This run uses the IHP SG13G2 PDK with a modified .lib file. The gates' delay, capacitance and power values were changed, so the results differ from those of the original IHP SG13G2. The other PDK files (.lef, .gds, wire RC) are unchanged.

==> src/rtl/uart_tx_serializer_if.sv <==
// Parallel-load / serial-line bundle for the UART transmit serializer.
// Master drives the word and load strobe; slave returns status and the line.
interface uart_tx_serializer_if #(
    parameter int DATA_W = 8
);
    logic [DATA_W-1:0] data_in;
    logic              load_in;
    logic              ready_out;
    logic              data_out;
    logic              busy;
    logic              frame_done;

    modport master (
        output data_in, load_in,
        input  ready_out, data_out, busy, frame_done
    );
    modport slave (
        input  data_in, load_in,
        output ready_out, data_out, busy, frame_done
    );
endinterface

==> src/rtl/uart_tx_serializer.sv <==
// UART transmit serializer: start, DATA_W data bits, optional parity,
// 1-2 stop bits, each bit held CLKS_PER_BIT clocks. All outputs registered.
module uart_tx_serializer #(
    parameter int DATA_W       = 8,
    parameter int CLKS_PER_BIT = 16,
    parameter int PARITY_EN    = 0,
    parameter int PARITY_ODD   = 0,
    parameter int STOP_BITS    = 1,
    parameter int LSB_FIRST    = 1
) (
    input logic Clk,
    input logic reset,
    uart_tx_serializer_if.slave bus
);
    localparam int CW = (CLKS_PER_BIT > 1) ? $clog2(CLKS_PER_BIT) : 1;
    localparam int BW = $clog2(DATA_W);
    localparam logic [CW-1:0] LAST_CLK  = CW'(CLKS_PER_BIT - 1);
    localparam logic [BW-1:0] LAST_DATA = BW'(DATA_W - 1);
    localparam logic [BW-1:0] LAST_STOP = BW'(STOP_BITS - 1);

    typedef enum logic [2:0] {
        S_IDLE,
        S_START,
        S_DATA,
        S_PARITY,
        S_STOP
    } state_e;

    state_e            state_q, state_d;
    logic [CW-1:0]     clk_q, clk_d;
    logic [BW-1:0]     bit_q, bit_d;
    logic [DATA_W-1:0] shift_q, shift_d;
    logic              par_q, par_d;
    logic              line_q, line_d;
    logic              done_q, done_d;
    logic              last_clk;

    always_ff @(posedge Clk) begin
        if (reset) begin
            state_q <= S_IDLE;
            clk_q   <= '0;
            bit_q   <= '0;
            shift_q <= '0;
            par_q   <= 1'b0;
            line_q  <= 1'b1;
            done_q  <= 1'b0;
        end else begin
            state_q <= state_d;
            clk_q   <= clk_d;
            bit_q   <= bit_d;
            shift_q <= shift_d;
            par_q   <= par_d;
            line_q  <= line_d;
            done_q  <= done_d;
        end
    end

    always_comb begin
        state_d  = state_q;
        clk_d    = clk_q;
        bit_d    = bit_q;
        shift_d  = shift_q;
        par_d    = par_q;
        last_clk = (clk_q == LAST_CLK);

        if (state_q != S_IDLE) begin
            clk_d = last_clk ? '0 : clk_q + CW'(1);
        end

        unique case (state_q)
            S_IDLE: begin
                if (bus.load_in) begin
                    shift_d = bus.data_in;
                    par_d   = (^bus.data_in) ^ (PARITY_ODD != 0);
                    clk_d   = '0;
                    bit_d   = '0;
                    state_d = S_START;
                end
            end
            S_START: begin
                if (last_clk) begin
                    bit_d   = '0;
                    state_d = S_DATA;
                end
            end
            S_DATA: begin
                if (last_clk) begin
                    shift_d = (LSB_FIRST != 0) ? (shift_q >> 1) : (shift_q << 1);
                    if (bit_q == LAST_DATA) begin
                        bit_d   = '0;
                        state_d = (PARITY_EN != 0) ? S_PARITY : S_STOP;
                    end else begin
                        bit_d = bit_q + BW'(1);
                    end
                end
            end
            S_PARITY: begin
                if (last_clk) begin
                    bit_d   = '0;
                    state_d = S_STOP;
                end
            end
            S_STOP: begin
                if (last_clk) begin
                    if (bit_q == LAST_STOP) begin
                        bit_d   = '0;
                        state_d = S_IDLE;
                    end else begin
                        bit_d = bit_q + BW'(1);
                    end
                end
            end
            default: state_d = S_IDLE;
        endcase

        // Outputs are decoded from next-state values so they land registered.
        unique case (state_d)
            S_START:  line_d = 1'b0;
            S_DATA:   line_d = (LSB_FIRST != 0) ? shift_d[0] : shift_d[DATA_W-1];
            S_PARITY: line_d = par_d;
            default:  line_d = 1'b1;
        endcase
        done_d = (state_d == S_STOP) && (clk_d == LAST_CLK) && (bit_d == LAST_STOP);
    end

    assign bus.ready_out  = (state_q == S_IDLE);
    assign bus.busy       = (state_q != S_IDLE);
    assign bus.data_out   = line_q;
    assign bus.frame_done = done_q;
endmodule

==> src/flat_wrapper.sv <==
// flat-port wrapper written by rule: the top's interface ports become plain ports
module uart_tx_serializer_flat 
#(
    parameter int DATA_W       = 8,
    parameter int CLKS_PER_BIT = 16,
    parameter int PARITY_EN    = 0,
    parameter int PARITY_ODD   = 0,
    parameter int STOP_BITS    = 1,
    parameter int LSB_FIRST    = 1
)
  (Clk, reset, bus_data_in, bus_load_in, bus_ready_out, bus_data_out, bus_busy, bus_frame_done);
  uart_tx_serializer_if #(.DATA_W(DATA_W)) bus_i ();
  input logic Clk;
  input logic reset;
  input wire logic [$bits(bus_i.data_in)-1:0] bus_data_in;
  input wire logic [$bits(bus_i.load_in)-1:0] bus_load_in;
  output wire logic [$bits(bus_i.ready_out)-1:0] bus_ready_out;
  output wire logic [$bits(bus_i.data_out)-1:0] bus_data_out;
  output wire logic [$bits(bus_i.busy)-1:0] bus_busy;
  output wire logic [$bits(bus_i.frame_done)-1:0] bus_frame_done;
  assign bus_i.data_in = bus_data_in;
  assign bus_i.load_in = bus_load_in;
  assign bus_ready_out = bus_i.ready_out;
  assign bus_data_out = bus_i.data_out;
  assign bus_busy = bus_i.busy;
  assign bus_frame_done = bus_i.frame_done;
  uart_tx_serializer #(.DATA_W(DATA_W), .CLKS_PER_BIT(CLKS_PER_BIT), .PARITY_EN(PARITY_EN), .PARITY_ODD(PARITY_ODD), .STOP_BITS(STOP_BITS), .LSB_FIRST(LSB_FIRST)) u_core (.Clk(Clk), .reset(reset), .bus(bus_i));
endmodule
==> config.mk <==
export PLATFORM = ihp-sg13g2
export DESIGN_NAME = uart_tx_serializer_flat
export DESIGN_NICKNAME = d
export VERILOG_FILES = /design/src/rtl/uart_tx_serializer_if.sv /design/src/rtl/uart_tx_serializer.sv /design/src/flat_wrapper.sv
export SDC_FILE = /design/constraint.sdc
export NUM_CORES = 1
export LEC_CHECK = 0
export BUFFER_PORTS_ARGS = -buffer_cell sg13g2_buf_4
export CORE_MARGIN = 25
export CORE_UTILIZATION = 56
export CTS_BUF_LIST = sg13g2_buf_4
export CTS_CLUSTER_SIZE = 4
export DETAILED_ROUTE_END_ITERATION = 10
export GPL_TIMING_DRIVEN = 0
export LIB_FILES = /design/modified/sg13g2_stdcell_typ_1p20V_25C.lib
export PLACE_DENSITY = 0.79
export SLEW_MARGIN = 20
export SYNTH_ARGS = -nofsm -noshare
export SYNTH_HDL_FRONTEND = slang
export SYNTH_SLANG_ARGS = --single-unit
==> constraint.sdc <==
create_clock -name Clk -period 1.5 [get_ports Clk]
set_input_delay 0.075 -clock Clk [delete_from_list [all_inputs] [get_ports Clk]]
set_output_delay 0.075 -clock Clk [all_outputs]
set_load 0.02 [all_outputs]
==> ihp-sg13g2_excerpts/config.mk <==
# From ihp-sg13g2/config.mk (excerpt)
# The design's config.mk overrides what is set with ?=.
export DONT_USE_CELLS += \
sg13g2_lgcp_1 \
sg13g2_sighold \
sg13g2_slgcp_1 \
sg13g2_dfrbp_2
export IO_PLACER_V ?= Metal2
export IO_PLACER_H ?= Metal3
export CORE_MARGIN ?= 17.5
export PLACE_DENSITY ?= 0.65
export MIN_ROUTING_LAYER    ?= Metal2
export MAX_ROUTING_LAYER    ?= Metal5
==> ihp-sg13g2_excerpts/tech.lef <==
# From ihp-sg13g2/lef/sg13g2_tech.lef (excerpt)
LAYER Metal2
  TYPE ROUTING ;
  DIRECTION VERTICAL ;
  PITCH 0.48 ;
  WIDTH 0.20 ;
END Metal2
LAYER Metal3
  TYPE ROUTING ;
  DIRECTION HORIZONTAL ;
  PITCH 0.42 ;
  WIDTH 0.20 ;
END Metal3
LAYER Metal4
  TYPE ROUTING ;
  DIRECTION VERTICAL ;
  PITCH 0.48 ;
  WIDTH 0.20 ;
END Metal4
LAYER Metal5
  TYPE ROUTING ;
  DIRECTION HORIZONTAL ;
  PITCH 0.42 ;
  WIDTH 0.20 ;
END Metal5
# From ihp-sg13g2/lef/sg13g2_stdcell.lef (excerpt)
SITE CoreSite
  CLASS CORE ;
  SIZE 0.48 BY 3.78 ;
END CoreSite
==> ihp-sg13g2_excerpts/setRC.tcl <==
# From ihp-sg13g2/setRC.tcl (excerpt)
# kohm/um and pF/um, for estimates until the routed wires are extracted.
set_layer_rc -layer Metal2 -resistance 2.53519E-03 -capacitance 1.69121E-04
set_layer_rc -layer Metal3 -resistance 1.54329E-03 -capacitance 1.82832E-04
set_layer_rc -layer Metal4 -resistance 6.31424E-04 -capacitance 1.66454E-04
set_layer_rc -layer Metal5 -resistance 6.84051E-04 -capacitance 8.57431E-05
set_wire_rc -signal -resistance 2.07259E-03 -capacitance 1.73072E-04
set_wire_rc -clock -resistance 2.48603E-03 -capacitance 1.44812E-04
==> ihp-sg13g2_excerpts/modified/cells.lib <==
/* Modified .lib (not the original IHP SG13G2 values) */
/* An excerpt, not the whole library; the values are the modified ones that the flow read. It holds,
   for a selection of cell families, the type with the most instances after synthesis of run 1. It
   also covers part of the worst setup path after layout of run 1. Delay tables are given for some
   arcs of that path, cut to the rows and columns near its slews and loads. Of an arc's conditions,
   only those that set its delay on the path are kept. The other tables are samples, cut to their
   first index points. Other cells, attributes and tables are omitted. */
/* /design/modified/sg13g2_stdcell_typ_1p20V_25C.lib (modified) */
library (sg13g2_stdcell_typ_1p20V_25C) {
  delay_model : table_lookup;
  capacitive_load_unit (1,pf);
  leakage_power_unit : "1pW";
  time_unit : "1ns";
  voltage_unit : "1V";
  nom_voltage : 1.2;
  power_lut_template (POWER_7x7ds1) {
    variable_1 : input_transition_time;
    variable_2 : total_output_net_capacitance;
  }
  lu_table_template (TIMING_DELAY_7x7ds1) {
    variable_1 : input_net_transition;
    variable_2 : total_output_net_capacitance;
  }
  power_lut_template (passive_POWER_7x1ds1) {
    variable_1 : input_transition_time;
  }
  cell (sg13g2_a21oi_1) {
    area : 9.072;
    cell_leakage_power : 151.11;
    pin (Y) {
      direction : "output";
      function : "!((A1*A2)+B1)";
      internal_power () {
        related_pin : "B1";
        rise_power (POWER_7x7ds1) {
          index_1 ("0.0186, 0.0966");
          index_2 ("0.001, 0.0234");
          values ( \
            "0.00293236, 0.00351742", \
            "0.00285463, 0.00319201" \
          );
        }
      }
    }
    pin (A1) {
      direction : "input";
      capacitance : 0.00253169;
    }
    pin (A2) {
      direction : "input";
      capacitance : 0.00256157;
    }
    pin (B1) {
      direction : "input";
      capacitance : 0.00241776;
    }
  }
  cell (sg13g2_a22oi_1) {
    area : 10.8486;
    pin (Y) {
      direction : "output";
      function : "!((A1*A2)+(B1*B2))";
      timing () {
        related_pin : "A2";
        timing_sense : negative_unate;
        timing_type : combinational;
        when : "(A1 * B1)";
        cell_fall (TIMING_DELAY_7x7ds1) {
          index_1 ("0.0186, 0.0966, 0.174");
          index_2 ("0.001, 0.0234");
          values ( \
            "0.0449955, 0.133317", \
            "0.0730711, 0.168036", \
            "0.0921716, 0.19841" \
          );
        }
      }
    }
    pin (A1) {
      direction : "input";
      capacitance : 0.00260703;
    }
    pin (A2) {
      direction : "input";
      capacitance : 0.00260038;
    }
    pin (B1) {
      direction : "input";
      capacitance : 0.00255181;
    }
    pin (B2) {
      direction : "input";
      capacitance : 0.00253293;
    }
  }
  cell (sg13g2_and2_1) {
    area : 9.072;
    cell_leakage_power : 322.007;
    pin (X) {
      direction : "output";
      function : "(A*B)";
      timing () {
        related_pin : "B";
        timing_sense : positive_unate;
        timing_type : combinational;
        cell_rise (TIMING_DELAY_7x7ds1) {
          index_1 ("0.0186, 0.0966, 0.174");
          index_2 ("0.001, 0.0234, 0.039");
          values ( \
            "0.0481878, 0.0950008, 0.124642", \
            "0.0692118, 0.116562, 0.146241", \
            "0.0835448, 0.131709, 0.161427" \
          );
        }
      }
    }
    pin (A) {
      direction : "input";
      capacitance : 0.00170352;
    }
    pin (B) {
      direction : "input";
      capacitance : 0.0016992;
    }
  }
  cell (sg13g2_buf_1) {
    area : 7.2576;
    cell_leakage_power : 130.174;
    pin (X) {
      direction : "output";
      function : "A";
    }
    pin (A) {
      direction : "input";
      capacitance : 0.00217285;
    }
  }
  cell (sg13g2_buf_8) {
    area : 23.5872;
    pin (X) {
      direction : "output";
      function : "A";
      timing () {
        related_pin : "A";
        timing_sense : positive_unate;
        timing_type : combinational;
        cell_rise (TIMING_DELAY_7x7ds1) {
          index_1 ("0.0186, 0.0966");
          index_2 ("0.001, 0.1872");
          values ( \
            "0.0312874, 0.0720782", \
            "0.05246, 0.0939092" \
          );
        }
      }
    }
    pin (A) {
      direction : "input";
      capacitance : 0.00822315;
    }
  }
  cell (sg13g2_dfrbpq_1) {
    area : 48.9888;
    cell_leakage_power : 939.349;
    pin (Q) {
      direction : "output";
      function : "IQ";
      timing () {
        related_pin : "CLK";
        timing_sense : non_unate;
        timing_type : rising_edge;
        cell_fall (TIMING_DELAY_7x7ds1) {
          index_1 ("0.0186, 0.0966");
          index_2 ("0.001, 0.0234");
          values ( \
            "0.092571, 0.125471", \
            "0.115136, 0.148112" \
          );
        }
      }
    }
    pin (CLK) {
      direction : "input";
      capacitance : 0.0026312;
      internal_power () {
        rise_power (passive_POWER_7x1ds1) {
          index_1 ("0.0186, 0.0966, 0.174");
          values ( \
            "0.0129248, 0.0124728, 0.0125037" \
          );
        }
      }
    }
    pin (D) {
      direction : "input";
      capacitance : 0.00134864;
    }
    pin (RESET_B) {
      direction : "input";
      capacitance : 0.00483233;
    }
    ff (IQ,IQN) {
      clear : "RESET_B'";
      clocked_on : "CLK";
      next_state : "D";
    }
  }
  cell (sg13g2_inv_1) {
    area : 5.4432;
    cell_leakage_power : 159.398;
    pin (Y) {
      direction : "output";
      function : "!(A)";
    }
    pin (A) {
      direction : "input";
      capacitance : 0.00283878;
    }
  }
  cell (sg13g2_inv_4) {
    area : 10.8864;
    pin (Y) {
      direction : "output";
      function : "!(A)";
      timing () {
        related_pin : "A";
        timing_sense : negative_unate;
        timing_type : combinational;
        cell_rise (TIMING_DELAY_7x7ds1) {
          index_1 ("0.0186, 0.0966, 0.174");
          index_2 ("0.001, 0.0936");
          values ( \
            "0.0110286, 0.0557103", \
            "0.0205036, 0.0837038", \
            "0.0250608, 0.105824" \
          );
        }
      }
    }
    pin (A) {
      direction : "input";
      capacitance : 0.0111089;
    }
  }
  cell (sg13g2_mux2_1) {
    area : 18.144;
    cell_leakage_power : 362.118;
    pin (X) {
      direction : "output";
      function : "(!S*A0)+(S*A1)";
      timing () {
        related_pin : "A0";
        timing_sense : positive_unate;
        timing_type : combinational;
        cell_rise (TIMING_DELAY_7x7ds1) {
          index_1 ("0.0186, 0.0966, 0.174");
          index_2 ("0.001, 0.0234, 0.039");
          values ( \
            "0.0762072, 0.144328, 0.187146", \
            "0.110464, 0.178905, 0.221816", \
            "0.133775, 0.203078, 0.246127" \
          );
        }
      }
    }
    pin (A0) {
      direction : "input";
      capacitance : 0.00280836;
    }
    pin (A1) {
      direction : "input";
      capacitance : 0.00291346;
    }
    pin (S) {
      direction : "input";
      capacitance : 0.00510081;
    }
  }
  cell (sg13g2_nand2_1) {
    area : 7.2576;
    cell_leakage_power : 181.99;
    pin (Y) {
      direction : "output";
      function : "!(A*B)";
    }
    pin (A) {
      direction : "input";
      capacitance : 0.00253962;
    }
    pin (B) {
      direction : "input";
      capacitance : 0.00262075;
    }
  }
  cell (sg13g2_nand2b_2) {
    area : 14.5152;
    pin (Y) {
      direction : "output";
      function : "!(!A_N*B)";
      timing () {
        related_pin : "A_N";
        timing_sense : positive_unate;
        timing_type : combinational;
        cell_fall (TIMING_DELAY_7x7ds1) {
          index_1 ("0.0186, 0.0966");
          index_2 ("0.001, 0.0468");
          values ( \
            "0.0623181, 0.139292", \
            "0.0905664, 0.167707" \
          );
        }
      }
    }
    pin (A_N) {
      direction : "input";
      capacitance : 0.00193572;
    }
    pin (B) {
      direction : "input";
      capacitance : 0.00494178;
    }
  }
  cell (sg13g2_nor2_1) {
    area : 7.2576;
    cell_leakage_power : 110.288;
    pin (Y) {
      direction : "output";
      function : "!(A+B)";
      timing () {
        related_pin : "A";
        timing_sense : negative_unate;
        timing_type : combinational;
        cell_rise (TIMING_DELAY_7x7ds1) {
          index_1 ("0.0186, 0.0966");
          index_2 ("0.001, 0.0234, 0.039");
          values ( \
            "0.0339778, 0.140063, 0.212784", \
            "0.0531446, 0.165272, 0.238238" \
          );
        }
      }
    }
    pin (A) {
      direction : "input";
      capacitance : 0.00258458;
    }
    pin (B) {
      direction : "input";
      capacitance : 0.0024812;
    }
  }
  cell (sg13g2_o21ai_1) {
    area : 9.072;
    cell_leakage_power : 195.026;
    pin (Y) {
      direction : "output";
      function : "!((A1+A2)*B1)";
      timing () {
        related_pin : "A1";
        timing_sense : negative_unate;
        timing_type : combinational;
        cell_rise (TIMING_DELAY_7x7ds1) {
          index_1 ("0.0186, 0.0966");
          index_2 ("0.001, 0.0234, 0.039");
          values ( \
            "0.0454522, 0.152066, 0.225069", \
            "0.0648368, 0.174102, 0.247297" \
          );
        }
      }
    }
    pin (A1) {
      direction : "input";
      capacitance : 0.00289953;
    }
    pin (A2) {
      direction : "input";
      capacitance : 0.00287292;
    }
    pin (B1) {
      direction : "input";
      capacitance : 0.00276028;
    }
  }
  cell (sg13g2_or2_1) {
    area : 9.072;
    pin (X) {
      direction : "output";
      function : "(A+B)";
      timing () {
        related_pin : "A";
        timing_sense : positive_unate;
        timing_type : combinational;
        cell_fall (TIMING_DELAY_7x7ds1) {
          index_1 ("0.0186, 0.0966");
          index_2 ("0.001, 0.0234");
          values ( \
            "0.102001, 0.173114", \
            "0.134297, 0.206314" \
          );
        }
      }
    }
    pin (A) {
      direction : "input";
      capacitance : 0.00167875;
    }
    pin (B) {
      direction : "input";
      capacitance : 0.00156204;
    }
  }
  cell (sg13g2_or4_1) {
    area : 14.5152;
    cell_leakage_power : 210.985;
    pin (X) {
      direction : "output";
      function : "(A+B+C+D)";
    }
    pin (A) {
      direction : "input";
      capacitance : 0.00175974;
    }
    pin (B) {
      direction : "input";
      capacitance : 0.00169806;
    }
    pin (C) {
      direction : "input";
      capacitance : 0.00167579;
    }
    pin (D) {
      direction : "input";
      capacitance : 0.00161996;
    }
  }
  cell (sg13g2_tiehi) {
    area : 7.2576;
    cell_leakage_power : 127.165;
    pin (L_HI) {
      direction : "output";
      function : "1";
    }
  }
  cell (sg13g2_xnor2_1) {
    area : 14.5152;
    cell_leakage_power : 290.203;
    pin (Y) {
      direction : "output";
      function : "!(A^B)";
      timing () {
        related_pin : "A";
        timing_sense : non_unate;
        timing_type : combinational;
        cell_rise (TIMING_DELAY_7x7ds1) {
          index_1 ("0.0186, 0.0966");
          index_2 ("0.001, 0.0234, 0.039");
          values ( \
            "0.0446048, 0.15286, 0.226605", \
            "0.067189, 0.179238, 0.253281" \
          );
        }
      }
      internal_power () {
        related_pin : "B";
        rise_power (POWER_7x7ds1) {
          index_1 ("0.0186, 0.0966");
          index_2 ("0.001, 0.0234");
          values ( \
            "0.00811375, 0.00808003", \
            "0.00776982, 0.00793062" \
          );
        }
      }
    }
    pin (A) {
      direction : "input";
      capacitance : 0.00387904;
    }
    pin (B) {
      direction : "input";
      capacitance : 0.00351093;
    }
  }
}
(results with the modified .lib)
After elaboration in Yosys (flattened, before gate mapping) --
Index checks and enable logic that the tools add are counted.
Storage, ports and cells: register bits after elaboration 21, output and inout bits 4, logic and storage cells 58
Cells by class: add/subtract/negate cells 2, equality and inequality tests 13, muxes and demuxes 25, reductions and logical operators 10
Operator list (number):
- 2-to-1 mux 3 bit | 13
- 2-to-1 mux 4 bit | 4
- 2-to-1 mux 8 bit | 2
- one-hot mux 8 bit (2 select lines) | 1
- one-hot mux 3 bit (5 select lines) | 1
- equality test 3 x 2 -> 1 bit (second input constant) | 4
- one-hot mux 3 bit (4 select lines) | 1
- equality test 3 bit (second input constant) | 3
- zero test 3 bit | 3
- equality test 4 bit (second input constant) | 2
- parity 8 bit | 1
- equality test 3 x 1 -> 1 bit (second input constant) | 2
- adder 4 x 1 -> 4 bit (second input constant) | 1
- adder 3 x 1 -> 3 bit (second input constant) | 1
- one-hot mux 1 bit (3 select lines) | 1
- AND reduction 3 bit | 1
- nonzero test 3 bit | 1
- logical AND 1 bit | 2
- 2-to-1 mux 1 bit | 2
- inequality test 2 x 1 -> 1 bit (second input constant) | 1
- inequality test 2 bit (second input constant) | 1
- nonzero test 2 bit | 1
- OR reduction 2 bit | 1

Depth between registers and ports, before layout --
Gate-level depths: netlist of run 1.
depth in word-level cells 8, depth in mapped cells 8, gate-level depth less buffers 7

Worst setup path after synthesis of run 1 --
Ideal clock, no wire load.
path kind reg-to-reg, from reg u_core.state_q[0], to reg u_core.line_q (netlist: u_core.bus.data_out), library setup time 0.071 ns, arrival time 0.714 ns, data required time 1.429 ns, path slack 0.715 ns, stages on the path, launching flop included 9, buffers on the path 1, period minus slack after synthesis 0.785 ns, cells stage by stage dfrbpq_1 or2_1 nand2b_2 inv_4 and2_1 buf_8 nor3_1 nor4_2 o21ai_1
Between the ends: elaborated cells between the ends (all ways) 19
RTL lines:
- start: declaration | line uart_tx_serializer.sv:29 | state_e state_q, state_d;
- start signal: assignment | line uart_tx_serializer.sv:48 | state_q <= state_d;
- zero test 3 bit (*)
- net bus_ready_out | line flat_wrapper.sv:17 | output wire logic [$bits(bus_i.ready_out)-1:0] bus_ready_out;
- one-hot mux 3 bit (5 select lines) | line uart_tx_serializer.sv:70 | unique case (state_q)
- equality test 3 x 2 -> 1 bit or equality test 3 x 1 -> 1 bit (tied branches) | line uart_tx_serializer.sv:117 | unique case (state_d)
- one-hot mux 1 bit (3 select lines) (*) | line uart_tx_serializer.sv:117
- end signal: assignment | line uart_tx_serializer.sv:53 | line_q <= line_d;
- end: declaration | line uart_tx_serializer.sv:34 | logic line_q, line_d;
The timed path passes the listed nets; every way through them passes the cells marked *. A chain may end at the register's enable or synchronous reset.

Worst setup path in the final report of run 1 --
from reg u_core.state_q[0], to reg u_core.shift_q[6]
Between the ends: longest elaborated chain between the ends 3, elaborated cells between the ends (all ways) 7
RTL lines:
- equality test 3 x 2 -> 1 bit or zero test 3 bit (tied branches) | line uart_tx_serializer.sv:70
- inequality test 2 x 1 -> 1 bit (no source line), or another cell as far along
- AND reduction 3 bit (no source line)
- end signal: assignment | line uart_tx_serializer.sv:51 | shift_q <= shift_d;
- end: declaration | line uart_tx_serializer.sv:32 | logic [DATA_W-1:0] shift_q, shift_d;
Parallel ways exist; a longest one is shown, timed or not.

The excerpt's cells in the synthesized netlist of run 1 --
Instances and area:
- dfrbpq_1 | number 21, area 1028.8 um2
- a21oi_1 | number 18, area 163.3 um2
- nor2_1 | number 14, area 101.6 um2
- nand2_1 | number 12, area 87.1 um2
- a22oi_1 | number 9, area 97.6 um2
- xnor2_1 | number 8, area 116.1 um2
- o21ai_1 | number 8, area 72.6 um2
- inv_1 | number 8, area 43.5 um2
- and2_1 | number 4, area 36.3 um2
- buf_1 | number 3, area 21.8 um2
- nand2b_2 | number 2, area 29.0 um2
- or4_1 | number 2, area 29.0 um2
- or2_1 | number 2, area 18.1 um2
- buf_8 | number 1, area 23.6 um2
- mux2_1 | number 1, area 18.1 um2
- inv_4 | number 1, area 10.9 um2
- tiehi | number 1, area 7.3 um2
- other types (12) | number 25, area 303.0 um2
- all cells | number 140, area 2207.8 um2

Cell delays on the worst setup path of the routed design of run 1 --
Extracted parasitics: loads include the wires, and delays are computed at the effective capacitance, not at the whole load.
Start of the path: path kind reg-to-reg, launch clock arrival 0.0979 ns
Arc by arc:
- dfrbpq_1 | timing arc CLK -> Q, transitions rise -> fall, wire delay to the input 0.0000 ns, input slew 0.0211 ns, load 0.0087 pF, cell delay 0.1045 ns, output arrival 0.2024 ns
- buf_1 | timing arc A -> X, transitions fall -> fall, wire delay to the input 0.0001 ns, input slew 0.0212 ns, load 0.0362 pF, cell delay 0.0766 ns, output arrival 0.2791 ns
- or2_1 | timing arc A -> X, transitions fall -> fall, wire delay to the input 0.0008 ns, input slew 0.0656 ns, load 0.0089 pF, cell delay 0.1466 ns, output arrival 0.4265 ns
- nand2b_2 | timing arc A_N -> Y, transitions fall -> fall, wire delay to the input 0.0000 ns, input slew 0.0486 ns, load 0.0345 pF, cell delay 0.1292 ns, output arrival 0.5557 ns
- inv_4 | timing arc A -> Y, transitions fall -> rise, wire delay to the input 0.0004 ns, input slew 0.0839 ns, load 0.0310 pF, cell delay 0.0383 ns, output arrival 0.5944 ns
- and2_1 | timing arc B -> X, transitions rise -> rise, wire delay to the input 0.0004 ns, input slew 0.0319 ns, load 0.0164 pF, cell delay 0.0840 ns, output arrival 0.6788 ns
- buf_8 | timing arc A -> X, transitions rise -> rise, wire delay to the input 0.0001 ns, input slew 0.0523 ns, load 0.0147 pF, cell delay 0.0434 ns, output arrival 0.7224 ns
- buf_1 | timing arc A -> X, transitions rise -> rise, wire delay to the input 0.0000 ns, input slew 0.0125 ns, load 0.0361 pF, cell delay 0.0826 ns, output arrival 0.8050 ns
- a22oi_1 | timing arc A2 -> Y, transitions rise -> fall, wire delay to the input 0.0004 ns, input slew 0.0853 ns, load 0.0033 pF, cell delay 0.0786 ns, output arrival 0.8841 ns
- a21oi_1 | timing arc A1 -> Y, transitions fall -> rise, wire delay to the input 0.0000 ns, input slew 0.0482 ns, load 0.0056 pF, cell delay 0.0781 ns, output arrival 0.9622 ns
End of the path: arrival time 0.9623 ns, data required time 1.5204 ns, path slack 0.5582 ns

(results with the modified .lib)
==> results.md, run 1 <==
- Final slew viol count: 0
- Power density over cell area: 514.3 mW/mm^2
- Wire per inst: 21.90 um
- DR pass1 iterations: 4
- Share of layout cells above drive strength 1: 14.44%
- # rows: 16
- GRT Util Overall: 4.914%
- Largest net degree at the start of global routing: 9
- Clock Latency Late Sink: 0.10 ns
- Synth-to-Final Area Change: 21.12%
- Period utilization: 62.79%
- Placer Congestion: 0.4663
- WL final: 4.096 mm
- Mapped Avg Cell Area: 15.77 um^2
- Sink Count: 21
- Post_cts resized: 0
- Max-fanout violation count: 0
- Post-Synthesis Cell Area: 0.002208 mm^2
- Worst-margin pin slew: 0.2256 ns
- Max VDD drop: 3.211 mV
- Yosys reg bits: 21
- Switching power: 0.0001901 W
- CTS buffer count: 5
- CTS tree: built
- CTS max path bufs: 2
- Final Net Count: 197
- Root Driver: buf_4
- Core box area: 0.003745 mm^2
- Post-Layout Cell Count: 187
- Synth top area cells: dfrbpq_1, a21oi_1, xnor2_1
- CP Capture Type: register
- Final Skew: 0.003118 ns
- Crit path kind: reg2reg
- Synth top cells by count: dfrbpq_1, a21oi_1, nor2_1
- Yosys top cell area share: 46.60%
- WP data required: 1.52 ns
- Dpl ws: 0.5765 ns
- I/O Buffers: 13
- Worst hold margin: 0.06906 ns
- WL Metal2: 2.286 mm
- Post-synth top area cell: dfrbpq_1
- Status: finished, final reports clean
- Startpoint class of the critical path: register
- Die area: 0.01272 mm^2
- Dpl cells: 179
- Final Hold Violating Endpoints: 0
- DP Area: 0.002586 mm^2
- Biggest cell delay along the critical path: 0.15 ns
- Flop pwr share: 67.4%
- Achievable Freq: 1.062 GHz
- Logic pwr share: 9.7%
- DP HPWL: 3.281 mm
- Final Cell Area: 0.002674 mm^2
- Vias in the first global route: 1112
- Synth Instances: 140
- Tap cell instance count: 0
- Max cap viols: 0
- Top cell by count, worst path: buf_1
- Slowest cell on crit path: or2_1
- Detailed Route Iter0 Violations: 120
- Register area share after synthesis: 46.60%
- DR DRC count: 0
- Main synth FF type: dfrbpq_1
- Chip height: 112.8 um
- Crit path cell chain: buf_1, or2_1, nand2b_2, inv_4, and2_1, buf_8, buf_1, a22oi_1, a21oi_1
- Diodes inserted: 0
- Pint: 0.001185 W
- Clk network pwr share: 23.0%
- Crit path DAT: 0.96 ns
- Via Count: 1137
- First-pass GRT wire length: 6.753 mm
- Final setup viols: 0
- Largest fanout on the critical path: 8
- Drt via density: 6.080
- Post-CTS Setup Bufs: 0
- Final min period: 0.9418 ns
- Slew headroom: 91.00%
- Most frequent cell after synthesis: dfrbpq_1
- Routed length on Metal3: 1.659 mm
- Setup TNS: 0 ns
- Antenna violations before repair: 0
- Metal4 routed WL: 150 um
- Final worst slack: 0.5582 ns
- Hold Path Class: in2reg
- Remaining antenna violation count: 0
- Starting Density: 58.96%
- Cts hold-fix bufs: 0
- H-Tree Depth: 2
- Gr ovfl total: 0
- Die Wd: 112.8 um
- Worst-path clk slew: 0.02 ns
- P_leak: 159.1 nW
- Switching share of power: 13.82%
- RSZ-0062 raised after global routing: false
- Synthesis Warnings: 1
- Unique masters post-synth: 29
- I/O Pins: 15
[flip-flops by register name (all words and copies together), names as in the netlist]
register and count:
u_core.bit_q 3, u_core.bus.data_out 1, u_core.bus.frame_done 1, u_core.clk_q 4, u_core.par_q 1, u_core.shift_q 8, u_core.state_q 3
[power groups by stage]
stage | clock (W) | combinational (W) | sequential (W)
floorplan | 0 | 0.0000749 | 0.000932
global placement | 0 | 0.000120 | 0.000933
detailed placement | 0 | 0.000131 | 0.000932
CTS | 0.000321 | 0.000131 | 0.000926
global route | 0.000350 | 0.000146 | 0.000928
finish | 0.000316 | 0.000133 | 0.000926
[cell usage in the layout, fill, tap and decap left out]
cell type	netlist	layout
inv_1	8	11
nand2_1	12	12
a21o_1	1	1
nand3_1	3	3
tiehi	1	21
or2_1	2	2
and3_1	2	2
o21ai_1	8	8
nor3_1	6	6
xnor2_1	8	8
dfrbpq_1	21	21
buf_8	1	1
nand2b_2	2	2
mux2_1	1	1
a22oi_1	9	9
nor4_2	3	3
buf_4	0	18
and2_1	4	4
a21oi_1	18	18
buf_1	3	9
or4_1	2	2
or2_2	1	1
nor4_1	2	2
and4_1	1	1
inv_4	1	1
a21o_2	1	1
nand3b_1	2	2
nand4_1	2	2
nor2b_1	1	1
nor2_1	14	14
[worst max-delay path: cells and delay by family, from the launching register on]
kind            cells  cell delay, ns
flops               1            0.10
compound gates      2            0.16
buf+inv             4            0.24
simple gates        3            0.36
[worst paths after layout]
path,depth (start not counted),start,to,slack (ns)
max reg2reg,9,u_core.state_q[0],u_core.shift_q[6],0.56
max,9,u_core.state_q[0],u_core.shift_q[6],0.56
min,2,reset,u_core.shift_q[1],0.07
min reg2reg,2,u_core.shift_q[1],u_core.shift_q[1],0.19
[area by class of cell]
class | instances | area [um^2]
Buffer | 4 | 45.36
Sequential cell | 21 | 1029
Multi-Input combinational cell | 105 | 1072
Clock buffer | 5 | 72.58
Fill cell | 172 | 1071
Tie cell | 21 | 152.4
Clock inverter | 3 | 16.33
Inverter | 9 | 54.43
Timing Repair Buffer | 19 | 232.2
[routing by layer]
| layer | GRT usage, % | share of wire (%) | vias to the layer above |
|---|---|---|---|
| Metal1 | - | - | 585 |
| Metal2 | 13.36 | 56 | 504 |
| Metal3 | 7.075 | 41 | 48 |
| Metal4 | 0 | 3.7 | 0 |
| Metal5 | 0 | 0 | - |
[cell families (layout without fill, tap and decap cells)]
family / after synthesis / count (layout) / synth area share, %
mux: 1 / 1 / 0.8218
compound gates: 37 / 37 / 16.34
simple gates: 59 / 59 / 26.13
xor+xnor: 8 / 8 / 5.260
buf+inv: 13 / 40 / 4.520
flops: 21 / 21 / 46.60
other cells: 1 / 21 / 0.3287
[stage by stage]
stage / util [%] / power [W]
6_report: 71.41 / 0.001375
5_1_grt: 71.41 / 0.001424
4_1_cts: 71.41 / 0.001379
3_5_place_dp: 69.04 / 0.001063
3_3_place_gp: 67.88 / 0.001053
2_1_floorplan: - / 0.001007
Note: power is estimated with default switching activity, not from simulation.
==> inputs of run 2 (changes only) <==
- ABC_AREA: not set -> 1
- PLACE_DENSITY: 0.79 -> 0.78
- clock period: 1.5 -> 0.95 ns (I/O delays scaled with it)
(results with the modified .lib)
==> run 2 against run 1 <==
Combinational power grew 70%. Largest cell class unchanged. Critical endpoint is now u_core.bus.frame_done. Synthesized area grew 8.1%. Non-clock buffer count shrank 5. Largest power group unchanged. Clock power grew 61%. Global-route usage shrank 0.59 points.
==> results.md, run 2 <==
- Commonest non-fill, non-tap cell in the layout: nand2_1
- Main synth FF type: dfrbpq_1
- GRT Util Overall: 4.325%
- Mapped Avg Cell Area: 12.90 um^2
- Final min period: 0.7084 ns
- Via Count: 1160
- Clock Latency Late Sink: 0.10 ns
- Remaining antenna violation count: 0
- Max cap viols: 0
- Tap cell instance count: 0
- I/O Pins: 15
- Synthesis Warnings: 1
- Antenna violations before repair: 0
- Power consumption: 0.002200 W
- Core box area: 0.003919 mm^2
- Die Wd: 115.3 um
- Period utilization: 74.57%
- Vias in the first global route: 1220
- Largest fanout on the critical path: 4
- Simple-Gate Fraction of Synth Area: 33.16%
- Synth Instances: 185
- WL final: 3.933 mm
- # rows: 16
- Compound-Gate Fraction of Synth Area: 10.27%
- RSZ-0062 raised after global routing: false
- Largest regs: u_core.shift_q (8), u_core.clk_q (4)
- Multi-input combinational cell area: 0.001167 mm^2
- Chip height: 115.3 um
- Worst-margin pin slew: 0.1416 ns
- Gr ovfl total: 0
- Wire per inst: 17.10 um
- Biggest cell delay along the critical path: 0.14 ns
- CTS buffer count: 5
- Most frequent cell after synthesis: nand2_1
- Max-fanout violation count: 0
- Yosys reg bits: 21
- DR DRC count: 0
- Achievable Freq: 1.412 GHz
- Share of layout cells above drive strength 1: 16.52%
- DP HPWL: 3.261 mm
- Final Net Count: 240
- Largest net degree at the start of global routing: 9
- Crit path cell chain: nand2_2, o21ai_1, nand3_1, nand2_1, nand2_2, nor2_1, nand2_1, nor2_2
- P_leak: 162.7 nW
- Die area: 0.01329 mm^2
- Sink Count: 21
- Startpoint class of the critical path: register
- First-pass GRT wire length: 6.696 mm
- Max VDD drop: 4.183 mV
- Status: finished, final reports clean
- Synth top cells by count: nand2_1, inv_1, dfrbpq_1
- Unique masters post-synth: 21
- Worst-path clk slew: 0.02 ns
- Synth top area cells: dfrbpq_1, nand2_1, o21ai_1
- Hold Path Class: in2reg
- Crit path kind: reg2reg
- Max reg flops: 8
- I/O Buffers: 14
- Setup TNS: 0 ns
- Post-synth top area cell: dfrbpq_1
- Cts hold-fix bufs: 0
- Largest register by flop count: u_core.shift_q
- Power density over cell area: 773.2 mW/mm^2
- Diodes inserted: 0
- WP data required: 0.98 ns
- Slew headroom: 94.35%
- Slowest cell on crit path: nand3_1
- Post_cts resized: 0
- Register cell area after layout: 0.001029 mm^2
- H-Tree Depth: 2
- Worst Hold Depth: 4
- Placer Congestion: 0.4642
- CTS tree: built
- Most frequent cells in the layout: nand2_1, inv_1, dfrbpq_1, tiehi
- CP Capture Type: register
- Filler instances: 188
- Drt via density: 5.043
- Detailed Route Iter0 Violations: 49
- Crit path DAT: 0.74 ns
- Final Hold Violating Endpoints: 0
- Post-synthesis mux area share: 0%
- Layout Utilization: 72.59%
- Post-synthesis xor/xnor area fraction: 5.475%
- Final Skew: 0.002685 ns
- Synth-to-Final Area Change: 19.24%
- Largest family of logic cells by synthesized area: simple AND/OR/NAND/NOR gates
- Register area share after synthesis: 43.12%
- Post-CTS Setup Bufs: 0
- Final slew viol count: 0
- CTS max path bufs: 2
- Post-Synthesis Cell Area: 0.002386 mm^2
- Cell count of the worst reg-to-reg path: 8
- DR pass1 iterations: 4
- Starting Density: 60.88%
- Yosys top cell area share: 43.12%
- Root Driver: buf_4
- Final setup viols: 0
run 2: cell types whose count changed in the layout (fill, tap and decap cells not counted), moves of 8 or more:
| cell | delta |
|---|---|
| nand2_1 | +28 |
| inv_1 | +23 |
| o21ai_1 | +11 |
| a21oi_1 | -10 |
| a22oi_1 | -9 |
| nand2_2 | +9 |
| nor2_2 | +8 |
run 2: worst paths after layout:
path / startpoint / to / slack (ns)
setup reg to reg: u_core.clk_q[3] / u_core.bus.frame_done / 0.24
setup / recovery: u_core.clk_q[3] / u_core.bus.frame_done / 0.24
hold / removal: reset / u_core.shift_q[7] / 0.07
hold reg to reg: u_core.shift_q[1] / u_core.shift_q[1] / 0.21
run 2: critical path, delay by kind of cell, from the launching register on:
kind | cells | cell delay [ns]
AO/OA/AOI/OAI | 1 | 0.11
flip-flops | 1 | 0.13
AND/OR/NAND/NOR | 7 | 0.42
run 2: per-layer routing:
layer / track usage, % / wire (um)
Metal2: 10.38 / 2109
Metal3: 7.253 / 1729
Metal4: 0 / 78
Metal5: 0 / 16
run 2: power breakdown:
part,internal [W],switching (W)
sequential,0.00145,0.0000114
combinational,0.000117,0.000109
clock,0.000309,0.000200
run 2: kinds of logic after synthesis:
family                    count (synthesis)
other                                     1
AOI/OAI and AO/OA                        27
DFF                                      21
xor gates and xnor gates                  9
and+or+nand+nor                          94
buffers and inverters                    33
run 2: final cells by class:
cell class	instances	share of cell area (%)
Sequential cell	21	36.16
Multi-Input combinational cell	130	41.01
Timing Repair Buffer	17	7.908
Clock buffer	5	2.551
Buffer	1	0.2551
Tie cell	21	5.357
Clock inverter	3	0.5740
Inverter	32	6.186
run 2: metrics by stage:
stage / instances / instance area [um^2] / hold WS, ns / setup slack, ns
2_1_floorplan: 205 / 2531 / 0.1454 / 0.2364
3_3_place_gp: 219 / 2734 / 0.1838 / 0.2616
3_5_place_dp: 222 / 2756 / 0.1752 / 0.2500
4_1_cts: 230 / 2845 / 0.06931 / 0.2443
5_1_grt: 230 / 2845 / 0.07253 / 0.1525
6_report: 230 / 2845 / 0.07439 / 0.2416
